==> src/rtl/pfx_pkg.sv <==
// Shared definitions for the prefix-sum family (pfxsum / pfx_diff):
// FSM state encoding, default geometry and the element-slice helper.
package pfx_pkg;

  typedef enum logic [1:0] {
    IDLE = 2'd0,
    RUN  = 2'd1,
    DONE = 2'd2
  } pfx_state_e;

  localparam int PFX_IWIDTH = 8;
  localparam int PFX_V_LEN  = 8;
  localparam int PFX_LANES  = 2;

  // Low bit of element idx in a vector packed as element i at [i*width +: width].
  function automatic int pfx_elem_lsb(input int idx, input int width);
    return idx * width;
  endfunction

endpackage

==> src/rtl/pfx_diff_lane.sv <==
// One differencing lane: combinational subtractor, wraps modulo 2^IWIDTH.
module pfx_diff_lane #(
  parameter int IWIDTH = 8
) (
  input  logic [IWIDTH-1:0] a,
  input  logic [IWIDTH-1:0] b,
  output logic [IWIDTH-1:0] d
);

  assign d = a - b;

endmodule

==> src/rtl/pfx_diff.sv <==
// Prefix-sum inverter: ovec[0] = ivec[0], ovec[i] = ivec[i] - ivec[i-1], LANES elements per cycle.
// Optional macro PFX_DIFF_OUTREG_EN adds one output register stage on ovec/valid_out.
module pfx_diff
  import pfx_pkg::*;
#(
  parameter int IWIDTH = PFX_IWIDTH,
  parameter int V_LEN  = PFX_V_LEN,
  parameter int LANES  = PFX_LANES
) (
  input  logic                    clk,
  input  logic                    rst_n,
  input  logic                    valid_in,
  output logic                    ready_in,
  input  logic [IWIDTH*V_LEN-1:0] ivec,
  output logic                    valid_out,
  output logic [IWIDTH*V_LEN-1:0] ovec
);

  localparam int NSTEP = (LANES > 0) ? V_LEN / LANES : 1;
  localparam int IDXW  = (NSTEP > 1) ? $clog2(NSTEP) : 1;
  localparam int EW    = $clog2(V_LEN) + 1;
  localparam int VW    = IWIDTH * V_LEN;

  if (LANES < 1) begin : g_bad_lanes
    $error("pfx_diff: LANES must be at least 1");
  end else if (V_LEN % LANES != 0) begin : g_bad_split
    $error("pfx_diff: V_LEN must be a multiple of LANES");
  end

  pfx_state_e        state_reg, state_next;
  logic [IDXW-1:0]   idx_reg, idx_next;
  logic [VW-1:0]     cap_reg, cap_next;
  logic [VW-1:0]     ovec_reg, ovec_next;
  logic              valid_reg, valid_next;

  logic [IWIDTH-1:0] cur_elem  [LANES];
  logic [IWIDTH-1:0] prev_elem [LANES];
  logic [IWIDTH-1:0] diff_elem [LANES];
  logic [EW-1:0]     elem_idx  [LANES];
  logic [EW-1:0]     prev_idx  [LANES];

  // Every operand comes from the captured copy, including the neighbour across a lane-group edge.
  for (genvar gi = 0; gi < LANES; gi++) begin : g_lane
    assign elem_idx[gi]  = EW'(idx_reg) * EW'(LANES) + EW'(gi);
    assign prev_idx[gi]  = (elem_idx[gi] == '0) ? '0 : elem_idx[gi] - EW'(1);
    assign cur_elem[gi]  = cap_reg[pfx_elem_lsb(int'(elem_idx[gi]), IWIDTH) +: IWIDTH];
    assign prev_elem[gi] = (elem_idx[gi] == '0) ? '0 :
                           cap_reg[pfx_elem_lsb(int'(prev_idx[gi]), IWIDTH) +: IWIDTH];

    pfx_diff_lane #(.IWIDTH(IWIDTH)) u_lane (
      .a (cur_elem[gi]),
      .b (prev_elem[gi]),
      .d (diff_elem[gi])
    );
  end

  always_comb begin
    ovec_next = ovec_reg;
    if (state_reg == RUN) begin
      for (int l = 0; l < LANES; l++) begin
        ovec_next[pfx_elem_lsb(int'(elem_idx[l]), IWIDTH) +: IWIDTH] = diff_elem[l];
      end
    end
  end

`ifdef PFX_DIFF_OUTREG_EN
  // DONE lasts two cycles so ready_in waits for the extra output stage.
  logic hold_reg, hold_next;
`endif

  always_comb begin
    state_next = state_reg;
    idx_next   = idx_reg;
    cap_next   = cap_reg;
    valid_next = 1'b0;
`ifdef PFX_DIFF_OUTREG_EN
    hold_next  = hold_reg;
`endif
    case (state_reg)
      IDLE: begin
        if (valid_in) begin
          cap_next   = ivec;
          idx_next   = '0;
          state_next = RUN;
        end
      end
      RUN: begin
        if (idx_reg == IDXW'(NSTEP - 1)) begin
          idx_next   = '0;
          state_next = DONE;
        end else begin
          idx_next = idx_reg + IDXW'(1);
        end
      end
      DONE: begin
`ifdef PFX_DIFF_OUTREG_EN
        if (!hold_reg) begin
          valid_next = 1'b1;
          hold_next  = 1'b1;
        end else begin
          hold_next  = 1'b0;
          state_next = IDLE;
        end
`else
        valid_next = 1'b1;
        state_next = IDLE;
`endif
      end
      default: state_next = IDLE;
    endcase
  end

  always_ff @(posedge clk or negedge rst_n) begin
    if (!rst_n) begin
      state_reg <= IDLE;
      idx_reg   <= '0;
      cap_reg   <= '0;
      ovec_reg  <= '0;
      valid_reg <= 1'b0;
    end else begin
      state_reg <= state_next;
      idx_reg   <= idx_next;
      cap_reg   <= cap_next;
      ovec_reg  <= ovec_next;
      valid_reg <= valid_next;
    end
  end

  assign ready_in = (state_reg == IDLE);

`ifdef PFX_DIFF_OUTREG_EN
  logic [VW-1:0] ovec_q;
  logic          valid_q;

  always_ff @(posedge clk or negedge rst_n) begin
    if (!rst_n) begin
      hold_reg <= 1'b0;
      ovec_q   <= '0;
      valid_q  <= 1'b0;
    end else begin
      hold_reg <= hold_next;
      ovec_q   <= ovec_reg;
      valid_q  <= valid_reg;
    end
  end

  assign ovec      = ovec_q;
  assign valid_out = valid_q;
`else
  assign ovec      = ovec_reg;
  assign valid_out = valid_reg;
`endif

endmodule

==> config.mk <==
export PLATFORM = asap7
export DESIGN_NAME = pfx_diff
export DESIGN_NICKNAME = d
export VERILOG_FILES = /design/src/rtl/pfx_pkg.sv /design/src/rtl/pfx_diff_lane.sv /design/src/rtl/pfx_diff.sv
export SDC_FILE = /design/constraint.sdc
export NUM_CORES = 1
export LEC_CHECK = 0
export ABC_AREA = 1
export ABC_CLOCK_PERIOD_IN_PS = 740
export BUFFER_PORTS_ARGS = -buffer_cell BUFx4_ASAP7_75t_R
export CAP_MARGIN = 20
export CORE_ASPECT_RATIO = 1.4
export CORE_MARGIN = 1.5
export CORE_UTILIZATION = 59
export CORNER = BC
export CTS_CLUSTER_SIZE = 40
export DETAILED_ROUTE_END_ITERATION = 8
export PLACE_DENSITY = 0.84
export SLEW_MARGIN = 20
export SYNTH_ARGS = -nofsm -noshare
export SYNTH_HDL_FRONTEND = slang
export SYNTH_SLANG_ARGS = --single-unit
==> constraint.sdc <==
# times in ps, capacitances in fF
create_clock -name clk -period 740 [get_ports clk]
set_input_delay 37 -clock clk [delete_from_list [all_inputs] [get_ports clk]]
set_output_delay 37 -clock clk [all_outputs]
set_load 0.5 [all_outputs]
==> metrics.yaml, run 1 <==
outcome:
  status: "finished, final reports clean"
layout:
  area_delta_synth_final_pct: 28.1
  regArea_um2: 50.4
  drive_gt1_share_pct: 26.0
  diodes: 0
  final_cells: 1218
  final_cell_mix: "NOR2x1, DFFASRHQNx1, TIEHIx1, BUFx4, INVx1"
  fillers: 860
  mostFrequentLayoutCell: "NOR2x1"
  nNetsFinal: 1161
  multi_input_area_um2: 48.5
setup_path:
  critPathLaunchType: "flop"
  reg2reg_setup_slack_ps: 241
  crit_top_cell: "FAx1"
  worstPathRequired_ps: 787
  critPathMaxStageDelay_ps: 107
  critPathCaptureType: "flop"
  critPathKind: "reg2reg"
  cp_max_fo: 28
  arrival_ps: 547
  path_cells: "NAND2x2 -> INVx2 -> AO221x1 -> NOR2x1 -> FAx1 -> INVx1 -> MAJx2 -> AO21x1 -> FAx1 -> INVx1 -> FAx1 -> AND3x1 -> AO21x1"
  crit_slowest_cell: "DFFASRHQNx1"
yosys:
  syn_area_um2: 108
  ys_ff_latch: 133
  synth_simple_gate_area_share_pct: 19.3
  synth_xor_xnor_area_share_pct: 2.83
  synth_flop_cell: "DFFASRHQNx1"
  synth_cells: 775
  synth-compound-area-share_pct: 21.4
  avgSynthCellArea_um2: 0.139
  seq_area_frac_synth_pct: 46.7
  synth.distinct_cells: 33
  synth_comb_area_leader: "compound AO/OA/AOI/OAI gates"
  synthAdderAreaFrac_pct: 1.31
  async_reset_ff_share_pct: 100
  ys.warnings.count: 1
detailed_routing:
  drt_iter0_drc: 166
  drtAntennaViolNets: 0
  m3WireLength_um: 1320
  viasPerCell: 6.37
  m2_length_um: 741
  drc: 0
  first_pass_iters: 4
  drt_wl_total_um: 2380
  vias: 7756
  wire_per_inst_um: 1.95
  m4_length_um: 209
placement:
  dp_cells: 1120
  gp_congestion: 0.595
  hpwl_um: 1800
  pre_cts_slack_ps: 248
  portBuffers: 132
floorplanning:
  pin_count: 133
  dieHeight_um: 19.0
  dieArea_um2: 274
  start_util_pct: 60.4
  fp.dieW_um: 14.4
  core_area_um2: 178
  rows: 58
timing:
  relSlewSlack_pct: 41.7
  worst_pin_slew_ps: 187
  fin_ws_ps: 241
  tns_ps: 0
  finalCriticalPeriod_ps: 499
  rsz0062_at_grt: "false"
  finClkSkew_ps: 4.34
  finalCritPeriodShare_pct: 67.5
  hold_slack_ps: 2.85
  hold_viol_final: 0
  maxSlewViolCount: 0
  fmax_mhz: 2000
  setup_viol: 0
grt:
  gr-total-overflow: 0
  gr-usage-all-layers_pct: 10.8
  grt.m3_usage_pct: 24.5
  grt_util_m4_pct: 3.21
  grt_max_degree: 71
  use_m2_pct: 21.2
  grt-busiest-layer: "M3"
  first_global_vias: 7359
  grt_pass1_wl_um: 3790
clock_tree:
  cts_max_level: 4
  cts_buffer_depth: 2
  cts_tree: "done"
  postCtsSetupBuffers: 0
  cts_made_buffers: 17
  cts-root-buf: "BUFx4"
  cts_sinks: 133
  clkLatencyLatePin_ps: 63
  clk_pin_slew_worst_paths_ps: 12
job:
  cap_violations: 0
worst_hold_path:
  min_path_type: "in2reg"
-- cell families after synthesis --
| family | count (synthesis) |
|---|---|
| AO/OA/AOI/OAI | 220 |
| buffers and inverters | 165 |
| AND/OR/NAND/NOR | 229 |
| XOR/XNOR | 19 |
| flip-flops | 133 |
| other | 1 |
| adder cells (fa/ha/maj) | 8 |
-- what timing repair did --
item | in CTS | in global routing
resized for setup | 0 | 0
endpoints found under the hold margin | 85 | 3
hold buffers | 65 | 1
-- worst paths after layout --
path,start,end,cells past startpoint
worst max-delay path,idx_reg[1]$_DFFE_PN0P_,ovec[61]$_DFFE_PN0P_,13
worst min-delay path,ivec[18],cap_reg[18]$_DFFE_PN0P_,3
worst max register to register,idx_reg[1]$_DFFE_PN0P_,ovec[61]$_DFFE_PN0P_,13
worst min register to register,ovec[59]$_DFFE_PN0P_,ovec[59]$_DFFE_PN0P_,1
max in group asynchronous,rst_n,cap_reg[34]$_DFFE_PN0P_,4
min in group asynchronous,rst_n,ovec[50]$_DFFE_PN0P_,3
-- cells in the mapped netlist, types with 2 or more instances --
cell type    count  share of area (%)
AO21x1         112                9.1
AO221x1          3               0.41
NAND2x1         38                3.1
BUFx6f           5               0.68
OAI21x1         47                5.1
BUFx4f           2               0.22
MAJx2            3               0.37
INVx4            2               0.16
BUFx2           28                1.9
OAI22x1          6               0.81
AND2x2           8               0.65
INVx2            2               0.11
XOR2x2          14                2.1
NOR2x2           4               0.54
OA21x2           3               0.28
DFFASRHQNx1    133                 47
INVx1          122                4.9
AOI22x1          5               0.68
BUFx3            3               0.24
NAND3x1          3               0.45
OR2x2            2               0.16
AOI21x1         38                4.1
NOR2x1         139                 11
AND3x1          29                2.4
XNOR2x2          5               0.74
FAx1             5               0.95
AOI221x1         3               0.57
NAND2x2          6               0.81
-- routing by layer --
| layer | up-vias | share of wire, % |
|---|---|---|
| M1 | 2937 | - |
| M2 | 4219 | 31 |
| M3 | 499 | 56 |
| M4 | 97 | 8.8 |
| M5 | 2 | 4.2 |
| M6 | 2 | 0 |
| M7 | - | 0.042 |
-- stage by stage --
stage / utilization [%] / instance area, um2
final: 77.4 / 138
after floorplan: - / 114
after global routing: 77.4 / 138
after global placement: 71.5 / 128
after CTS: 77.4 / 138
after detailed placement: 71.5 / 128
-- area by class of cell --
cell class	instances	area share (%)
tie cells	133	4.21
flip-flops and latches	133	36.5
inverters	127	4.18
repair buffers	201	13.4
clock inverters	11	1.07
well taps	116	2.45
clock buffers	21	3.07
multi-input cells	476	35.1
-- worst max-delay path, delay by kind of cell, from the launching register on --
| family | cells | cell delay, ps |
|---|---|---|
| AOI/OAI and AO/OA | 3 | 64 |
| adders and majority gates | 4 | 108 |
| DFF | 1 | 107 |
| buffers and inverters | 3 | 93 |
| and+or+nand+nor | 3 | 106 |
Power of run 1 is not shown: default switching activity piles up to over one toggle a cycle in this logic, so the estimate is an artifact.
==> run 2: changes to the inputs <==
--- a/config.mk
+++ b/config.mk
@@ -5,17 +5,17 @@
 export SDC_FILE = /design/constraint.sdc
 export NUM_CORES = 1
 export LEC_CHECK = 0
-export ABC_AREA = 1
-export ABC_CLOCK_PERIOD_IN_PS = 740
+export ABC_AREA = 0
+export ABC_CLOCK_PERIOD_IN_PS = 430
 export BUFFER_PORTS_ARGS = -buffer_cell BUFx4_ASAP7_75t_R
 export CAP_MARGIN = 20
 export CORE_ASPECT_RATIO = 1.4
 export CORE_MARGIN = 1.5
-export CORE_UTILIZATION = 59
+export CORE_UTILIZATION = 52
 export CORNER = BC
 export CTS_CLUSTER_SIZE = 40
 export DETAILED_ROUTE_END_ITERATION = 8
-export PLACE_DENSITY = 0.84
+export PLACE_DENSITY = 0.79
 export SLEW_MARGIN = 20
 export SYNTH_ARGS = -nofsm -noshare
 export SYNTH_HDL_FRONTEND = slang
==> constraint.sdc (replaced) <==
# times in ps, capacitances in fF
create_clock -name clk -period 430 [get_ports clk]
set_input_delay 21.5 -clock clk [delete_from_list [all_inputs] [get_ports clk]]
set_output_delay 21.5 -clock clk [all_outputs]
set_load 0.5 [all_outputs]
==> run 2 against run 1 <==
Against the previous run:
- cell count is 7.6% higher
- clock-buffer cell count is 2 lower
- via count is 4.6% higher
- critical path type unchanged
- largest cell class unchanged
==> metrics.yaml, run 2 <==
floorplanning:
  dieArea_um2: 297  # +8.3%
  rows: 61  # +5.2%
  core_area_um2: 197  # +10%
  start_util_pct: 53.3  # -7.2 points
  fp.dieW_um: 15.0  # +3.9%
  dieHeight_um: 19.8  # +4.2%
  pin_count: 133  # unchanged
yosys:
  ys.warnings.count: 1  # unchanged
  avgSynthCellArea_um2: 0.144  # +3.4%
  synth_area_leaders: "DFFASRHQNx1, AO21x1, NOR2x1"
  ys_ff_latch: 133  # unchanged
  synthTopCellsByCount: "DFFASRHQNx1, AO21x1, INVx1"
  synth_cells: 728  # -6.1%
  synth.distinct_cells: 35  # +6.1%
  synth_top_area_share_pct: 48.1  # +1.4 points
  synth_flop_cell: "DFFASRHQNx1"
  yosysTopAreaCell: "DFFASRHQNx1"
  synth_most_common_cell: "DFFASRHQNx1"
  async_reset_ff_share_pct: 100  # unchanged
  syn_area_um2: 105  # -2.9%
  seq_area_frac_synth_pct: 48.1  # +1.4 points
layout:
  area_delta_synth_final_pct: 38.1
  final_cell_mix: "BUFx2, DFFASRHQNx1, TIEHIx1, BUFx4, AO21x1"
  fillers: 944  # +9.8%
  nNetsFinal: 1247  # +7.4%
  mostFrequentLayoutCell: "BUFx2"
  diodes: 0  # unchanged
  multi_input_area_um2: 46.4  # -4.3%
  regArea_um2: 50.4  # unchanged
  final_cells: 1310  # +7.6%
  drive_gt1_share_pct: 45.5  # +20 points
setup_path:
  worstPathRequired_ps: 486  # -302 ps
  path_cells: "BUFx6f -> NAND2x1 -> OA211x2 -> NOR2x1 -> NOR2x1 -> FAx1 -> INVx1 -> MAJx2 -> MAJx2 -> FAx1 -> INVx1 -> FAx1 -> AND2x2 -> AO21x1"
  critPathCaptureType: "flop"
  critPathKind: "reg2reg"
  cp_max_fo: 13  # -54%
  arrival_ps: 441  # -106 ps
  critPathMaxStageDelay_ps: 74  # -33 ps
  crit_top_cell: "FAx1"
  critPathLaunchType: "flop"
  crit_slowest_cell: "DFFASRHQNx1"
clock_tree:
  cts-root-buf: "BUFx4"
  cts_tree: "done"
  cts_max_level: 4  # unchanged
  clk_pin_slew_worst_paths_ps: 12  # about the same
  cts.repair.resized: 0  # unchanged
  cts_made_buffers: 17  # unchanged
  cts_buffer_depth: 2  # unchanged
  cts_sinks: 133  # unchanged
  clkLatencyLatePin_ps: 64  # about the same
detailed_routing:
  first_pass_iters: 4  # unchanged
  vias: 8114  # +4.6%
  viasPerCell: 6.19  # -2.7%
  drc: 0  # unchanged
  m3WireLength_um: 1390  # +4.8%
  m2_length_um: 781  # +5.4%
  drt_iter0_drc: 187  # +13%
  drtAntennaViolNets: 0  # unchanged
  wire_per_inst_um: 1.89  # -3.2%
  m4_length_um: 199  # -4.8%
  drt_wl_total_um: 2470  # +4.1%
timing:
  hold_slack_ps: 3.74  # +0.894 ps
  setup_viol: 0  # unchanged
  worst_pin_slew_ps: 146  # -40.8 ps
  fmax_mhz: 2590  # +29%
  rsz0062_at_grt: "false"
  finalCritPeriodShare_pct: 89.6  # +22 points
  finClkSkew_ps: 5.66  # +1.33 ps
  relSlewSlack_pct: 54.4  # +13 points
  tns_ps: 0  # unchanged
  finalCriticalPeriod_ps: 385  # -114 ps
  maxSlewViolCount: 0  # unchanged
  hold_viol_final: 0  # unchanged
placement:
  portBuffers: 132  # unchanged
  gp_congestion: 0.573  # -3.7%
  dp_cells: 1081  # -3.5%
  hpwl_um: 1690  # -6.3%
worst_hold_path:
  min_path_type: "in2async"
grt:
  gr-usage-all-layers_pct: 10.1  # -0.64 points
  gr-total-overflow: 0  # unchanged
  grt_pass1_wl_um: 3840  # +1.5%
  grt_max_degree: 107  # +51%
  first_global_vias: 7751  # +5.3%
job:
  cap_violations: 0  # unchanged
outcome:
  status: "finished, final reports clean"
-- run 2: cells by family after synthesis --
group	share of synthesized area, %
AND/OR/NAND/NOR	18.7
buffers and inverters	7.63
XOR/XNOR	2.62
other	0.0418
adder cells (fa/ha/maj)	1.85
AO/OA/AOI/OAI	21.0
flip-flops	48.1
-- run 2: layout make-up --
cell class              count  area share [%]
clock buffers              19            2.54
flip-flops and latches    133            34.9
multi-input cells         455            32.1
repair buffers            340            20.3
clock inverters            13           0.817
inverters                  95            2.92
tie cells                 133            4.02
well taps                 122            2.46
-- run 2: worst paths after layout --
path	start	to	slack [ps]	cells past startpoint
max	idx_reg[0]$_DFFE_PN0P_	ovec[61]$_DFFE_PN0P_	45	14
min	rst_n	ovec[3]$_DFFE_PN0P_	4	4
max reg2reg	idx_reg[0]$_DFFE_PN0P_	ovec[61]$_DFFE_PN0P_	45	14
min reg2reg	ovec[42]$_DFFE_PN0P_	ovec[42]$_DFFE_PN0P_	48	2
max in group asynchronous	rst_n	cap_reg[37]$_DFFE_PN0P_	289	6
min in group clk	ivec[38]	cap_reg[38]$_DFFE_PN0P_	4	4
-- run 2: routing by layer --
metal	global-route usage, %	vias to the layer above	share of wire (%)
M2	19.3	4447	32
M3	23.9	481	56
M5	3.22	0	4.2
M1	-	3089	-
M7	0	-	0
M6	0	0	0
M4	2.67	97	8.1
-- run 2: critical path, delay by kind of cell (launching register included) --
family	cells	cell delay [ps]
flops	1	74
compound gates	2	44
buf+inv	3	56
simple gates	4	65
fa+ha+maj	5	137
-- run 2: per-stage QoR --
step / setup WS [ps] / instance area, um2 / utilization (%)
4_1_cts: 45.7 / 143 / 72.9
5_1_grt: 33.5 / 145 / 73.6
2_1_floorplan: 34.4 / 110 / -
3_5_place_dp: 48.9 / 125 / 63.5
3_3_place_gp: 55.8 / 125 / 63.5
6_report: 44.5 / 145 / 73.6
-- run 2: repair_timing --
item,CTS,global route
hold buffers,187,8
endpoints found under the hold margin,77,56
setup buffers,0,0
Power of run 2 is left out for the same reason.
==> run 3: changes to the inputs <==
--- a/config.mk
+++ b/config.mk
@@ -7,15 +7,15 @@
 export LEC_CHECK = 0
 export ABC_AREA = 0
 export ABC_CLOCK_PERIOD_IN_PS = 430
-export BUFFER_PORTS_ARGS = -buffer_cell BUFx4_ASAP7_75t_R
 export CAP_MARGIN = 20
 export CORE_ASPECT_RATIO = 1.4
 export CORE_MARGIN = 1.5
-export CORE_UTILIZATION = 52
+export CORE_UTILIZATION = 57
 export CORNER = BC
 export CTS_CLUSTER_SIZE = 40
 export DETAILED_ROUTE_END_ITERATION = 8
-export PLACE_DENSITY = 0.79
+export DONT_BUFFER_PORTS = 1
+export PLACE_DENSITY = 0.78
 export SLEW_MARGIN = 20
 export SYNTH_ARGS = -nofsm -noshare
 export SYNTH_HDL_FRONTEND = slang
==> run 3 against run 2 <==
Against the previous run:
- die area is 7.3% lower
- sequential cell count did not move
- worst hold slack better by 3.2 ps
- highest routed layer unchanged
==> metrics.yaml, run 3 (same netlist as run 2, synthesis figures left out) <==
outcome:
  status: "finished, final reports clean"
timing:
  maxSlewViolCount: 0  # unchanged
  finalCriticalPeriod_ps: 383  # -2.92 ps
  worst_pin_slew_ps: 216  # +69.9 ps
  finalCritPeriodShare_pct: 89.0  # -0.68 points
  rsz0062_at_grt: "false"
  finClkSkew_ps: 4.70  # -0.969 ps
  setup_viol: 0  # unchanged
  fmax_mhz: 2610  # +0.76%
  relSlewSlack_pct: 32.6  # -22 points
  hold_viol_final: 0  # unchanged
  tns_ps: 0  # unchanged
clock_tree:
  clkLatencyLatePin_ps: 63  # about the same
  cts_buffer_depth: 2  # unchanged
  cts_sinks: 133  # unchanged
  cts_made_buffers: 17  # unchanged
  cts-root-buf: "BUFx4"
  cts_hold_buf: 195  # +4.3%
  clk_pin_slew_worst_paths_ps: 13  # about the same
  postCtsSetupBuffers: 0  # unchanged
  cts_max_level: 4  # unchanged
  cts_tree: "done"
grt:
  gr-total-overflow: 0  # unchanged
  gr-usage-all-layers_pct: 10.9  # +0.76 points
  use_m2_pct: 21.7  # +2.5 points
  first_global_vias: 7066  # -8.8%
  grt-busiest-layer: "M3"
  grt.m3_usage_pct: 25.0  # +1.1 points
  grt_max_degree: 76  # -29%
  grt_util_m4_pct: 2.76  # +0.084 points
  grt_pass1_wl_um: 3800  # -1.1%
layout:
  diodes: 0  # unchanged
  final_cell_mix: "BUFx2, DFFASRHQNx1, TIEHIx1"
  area_delta_synth_final_pct: 29.3
  nNetsFinal: 1179  # -5.5%
  drive_gt1_share_pct: 42.2  # -3.3 points
  mostFrequentLayoutCell: "BUFx2"
setup_path:
  worstPathRequired_ps: 476  # -9 ps
  rr_worst_depth: 15  # +1
  crit_top_cell: "MAJx2"
  cp_max_fo: 47  # +34
  arrival_ps: 429  # -12 ps
  reg2reg_setup_slack_ps: 47  # +3 ps
  critPathCaptureType: "flop"
  path_cells: "BUFx6f -> NAND2x1 -> OA211x2 -> NOR2x1 -> NOR2x1 -> FAx1 -> INVx1 -> MAJx2 -> MAJx2 -> FAx1 -> MAJx2 -> MAJx2 -> XNOR2x2 -> NAND2x1 -> OA21x2"
  crit_cells: 15  # +1
  critPathKind: "reg2reg"
  critPathLaunchType: "flop"
  crit_slowest_cell: "DFFASRHQNx1"
  crit_family: "adder cells"
  critPathMaxStageDelay_ps: 58  # -16 ps
  critPathBufInv: 2  # -1
placement:
  hpwl_um: 1680  # -0.11%
  portBuffers: 0  # -100%
  gp_congestion: 0.549  # -4.2%
floorplanning:
  start_util_pct: 58.7  # +5.4 points
  fp.dieW_um: 14.5  # -3.6%
  dieArea_um2: 275  # -7.3%
  rows: 58  # -4.9%
  pin_count: 133  # unchanged
  core_area_um2: 178  # -9.2%
  dieHeight_um: 19.0  # -3.8%
detailed_routing:
  vias: 7964  # -1.8%
  wire_per_inst_um: 2.10  # +11%
  drc: 0  # unchanged
  first_pass_iters: 4  # unchanged
  viasPerCell: 6.44  # +4.0%
  drt_iter0_drc: 203  # +8.6%
  drt_wl_total_um: 2600  # +5.0%
  drtAntennaViolNets: 0  # unchanged
job:
  cap_violations: 0  # unchanged
worst_hold_path:
  whs_path_depth: 5
  min_path_type: "in2reg"
==> run 3: cell count changes in the layout (fill, tap and decap cells not counted) <==
| cell | change |
|---|---|
| BUFx4 | -132 |
| BUFx2 | +69 |
| BUFx3 | -6 |
| INVx4 | -4 |
| INVx3 | +3 |
| BUFx16f | -2 |
| BUFx12 | +1 |
| BUFx6f | +1 |
| BUFx8 | +1 |
| INVx5 | +1 |
==> run 3: worst register-to-register path, delay by kind of cell (launching register included) <==
| kind | cells | stage delay, ps |
|---|---|---|
| AO/OA/AOI/OAI | 2 | 49 |
| AND/OR/NAND/NOR | 4 | 63 |
| adder cells (fa/ha/maj) | 6 | 120 |
| buffers and inverters | 2 | 46 |
| XOR/XNOR | 1 | 30 |
| flip-flops | 1 | 58 |
==> run 3: path summary, 6_finish.rpt <==
path	startpoint	endpoint
max in group asynchronous	rst_n	idx_reg[0]$_DFFE_PN0P_
worst min register to register	ovec[41]$_DFFE_PN0P_	ovec[41]$_DFFE_PN0P_
worst min-delay path	ivec[50]	cap_reg[50]$_DFFE_PN0P_
worst max-delay path	idx_reg[0]$_DFFE_PN0P_	ovec[15]$_DFFE_PN0P_
min in group asynchronous	rst_n	ovec[26]$_DFFE_PN0P_
worst max register to register	idx_reg[0]$_DFFE_PN0P_	ovec[15]$_DFFE_PN0P_
==> run 3: per-layer routing <==
layer | vias to the layer above | routed length, um | share of wire, %
M1 | 2952 | - | -
M2 | 4394 | 789 | 30
M3 | 522 | 1480 | 57
M4 | 96 | 218 | 8.4
M5 | 0 | 103 | 4.0
M6 | 0 | 0 | 0
M7 | - | 0 | 0
==> run 3: layout make-up <==
| type | instances | area, um2 |
|---|---|---|
| clock buffers | 19 | 3.83 |
| fillers | 808 | 43.1 |
| inverters | 95 | 4.23 |
| multi-input cells | 455 | 46.4 |
| clock inverters | 13 | 1.15 |
| well taps | 116 | 3.38 |
| flip-flops and latches | 133 | 50.4 |
| repair buffers | 272 | 20.1 |
| tie cells | 133 | 5.82 |
==> run 3: through the flow <==
step	std cells	cell area (um2)	hold slack, ps	setup WS [ps]	util, %
4_1_cts	1165	130	-19.9	50.9	73.0
2_1_floorplan	860	110	4.60	34.4	-
6_report	1236	135	6.90	47.5	75.9
3_3_place_gp	938	111	12.5	60.2	62.1
3_5_place_dp	938	111	12.5	57.7	62.1
5_1_grt	1236	135	4.74	38.4	75.9
Power of run 3 is left out for the same reason.
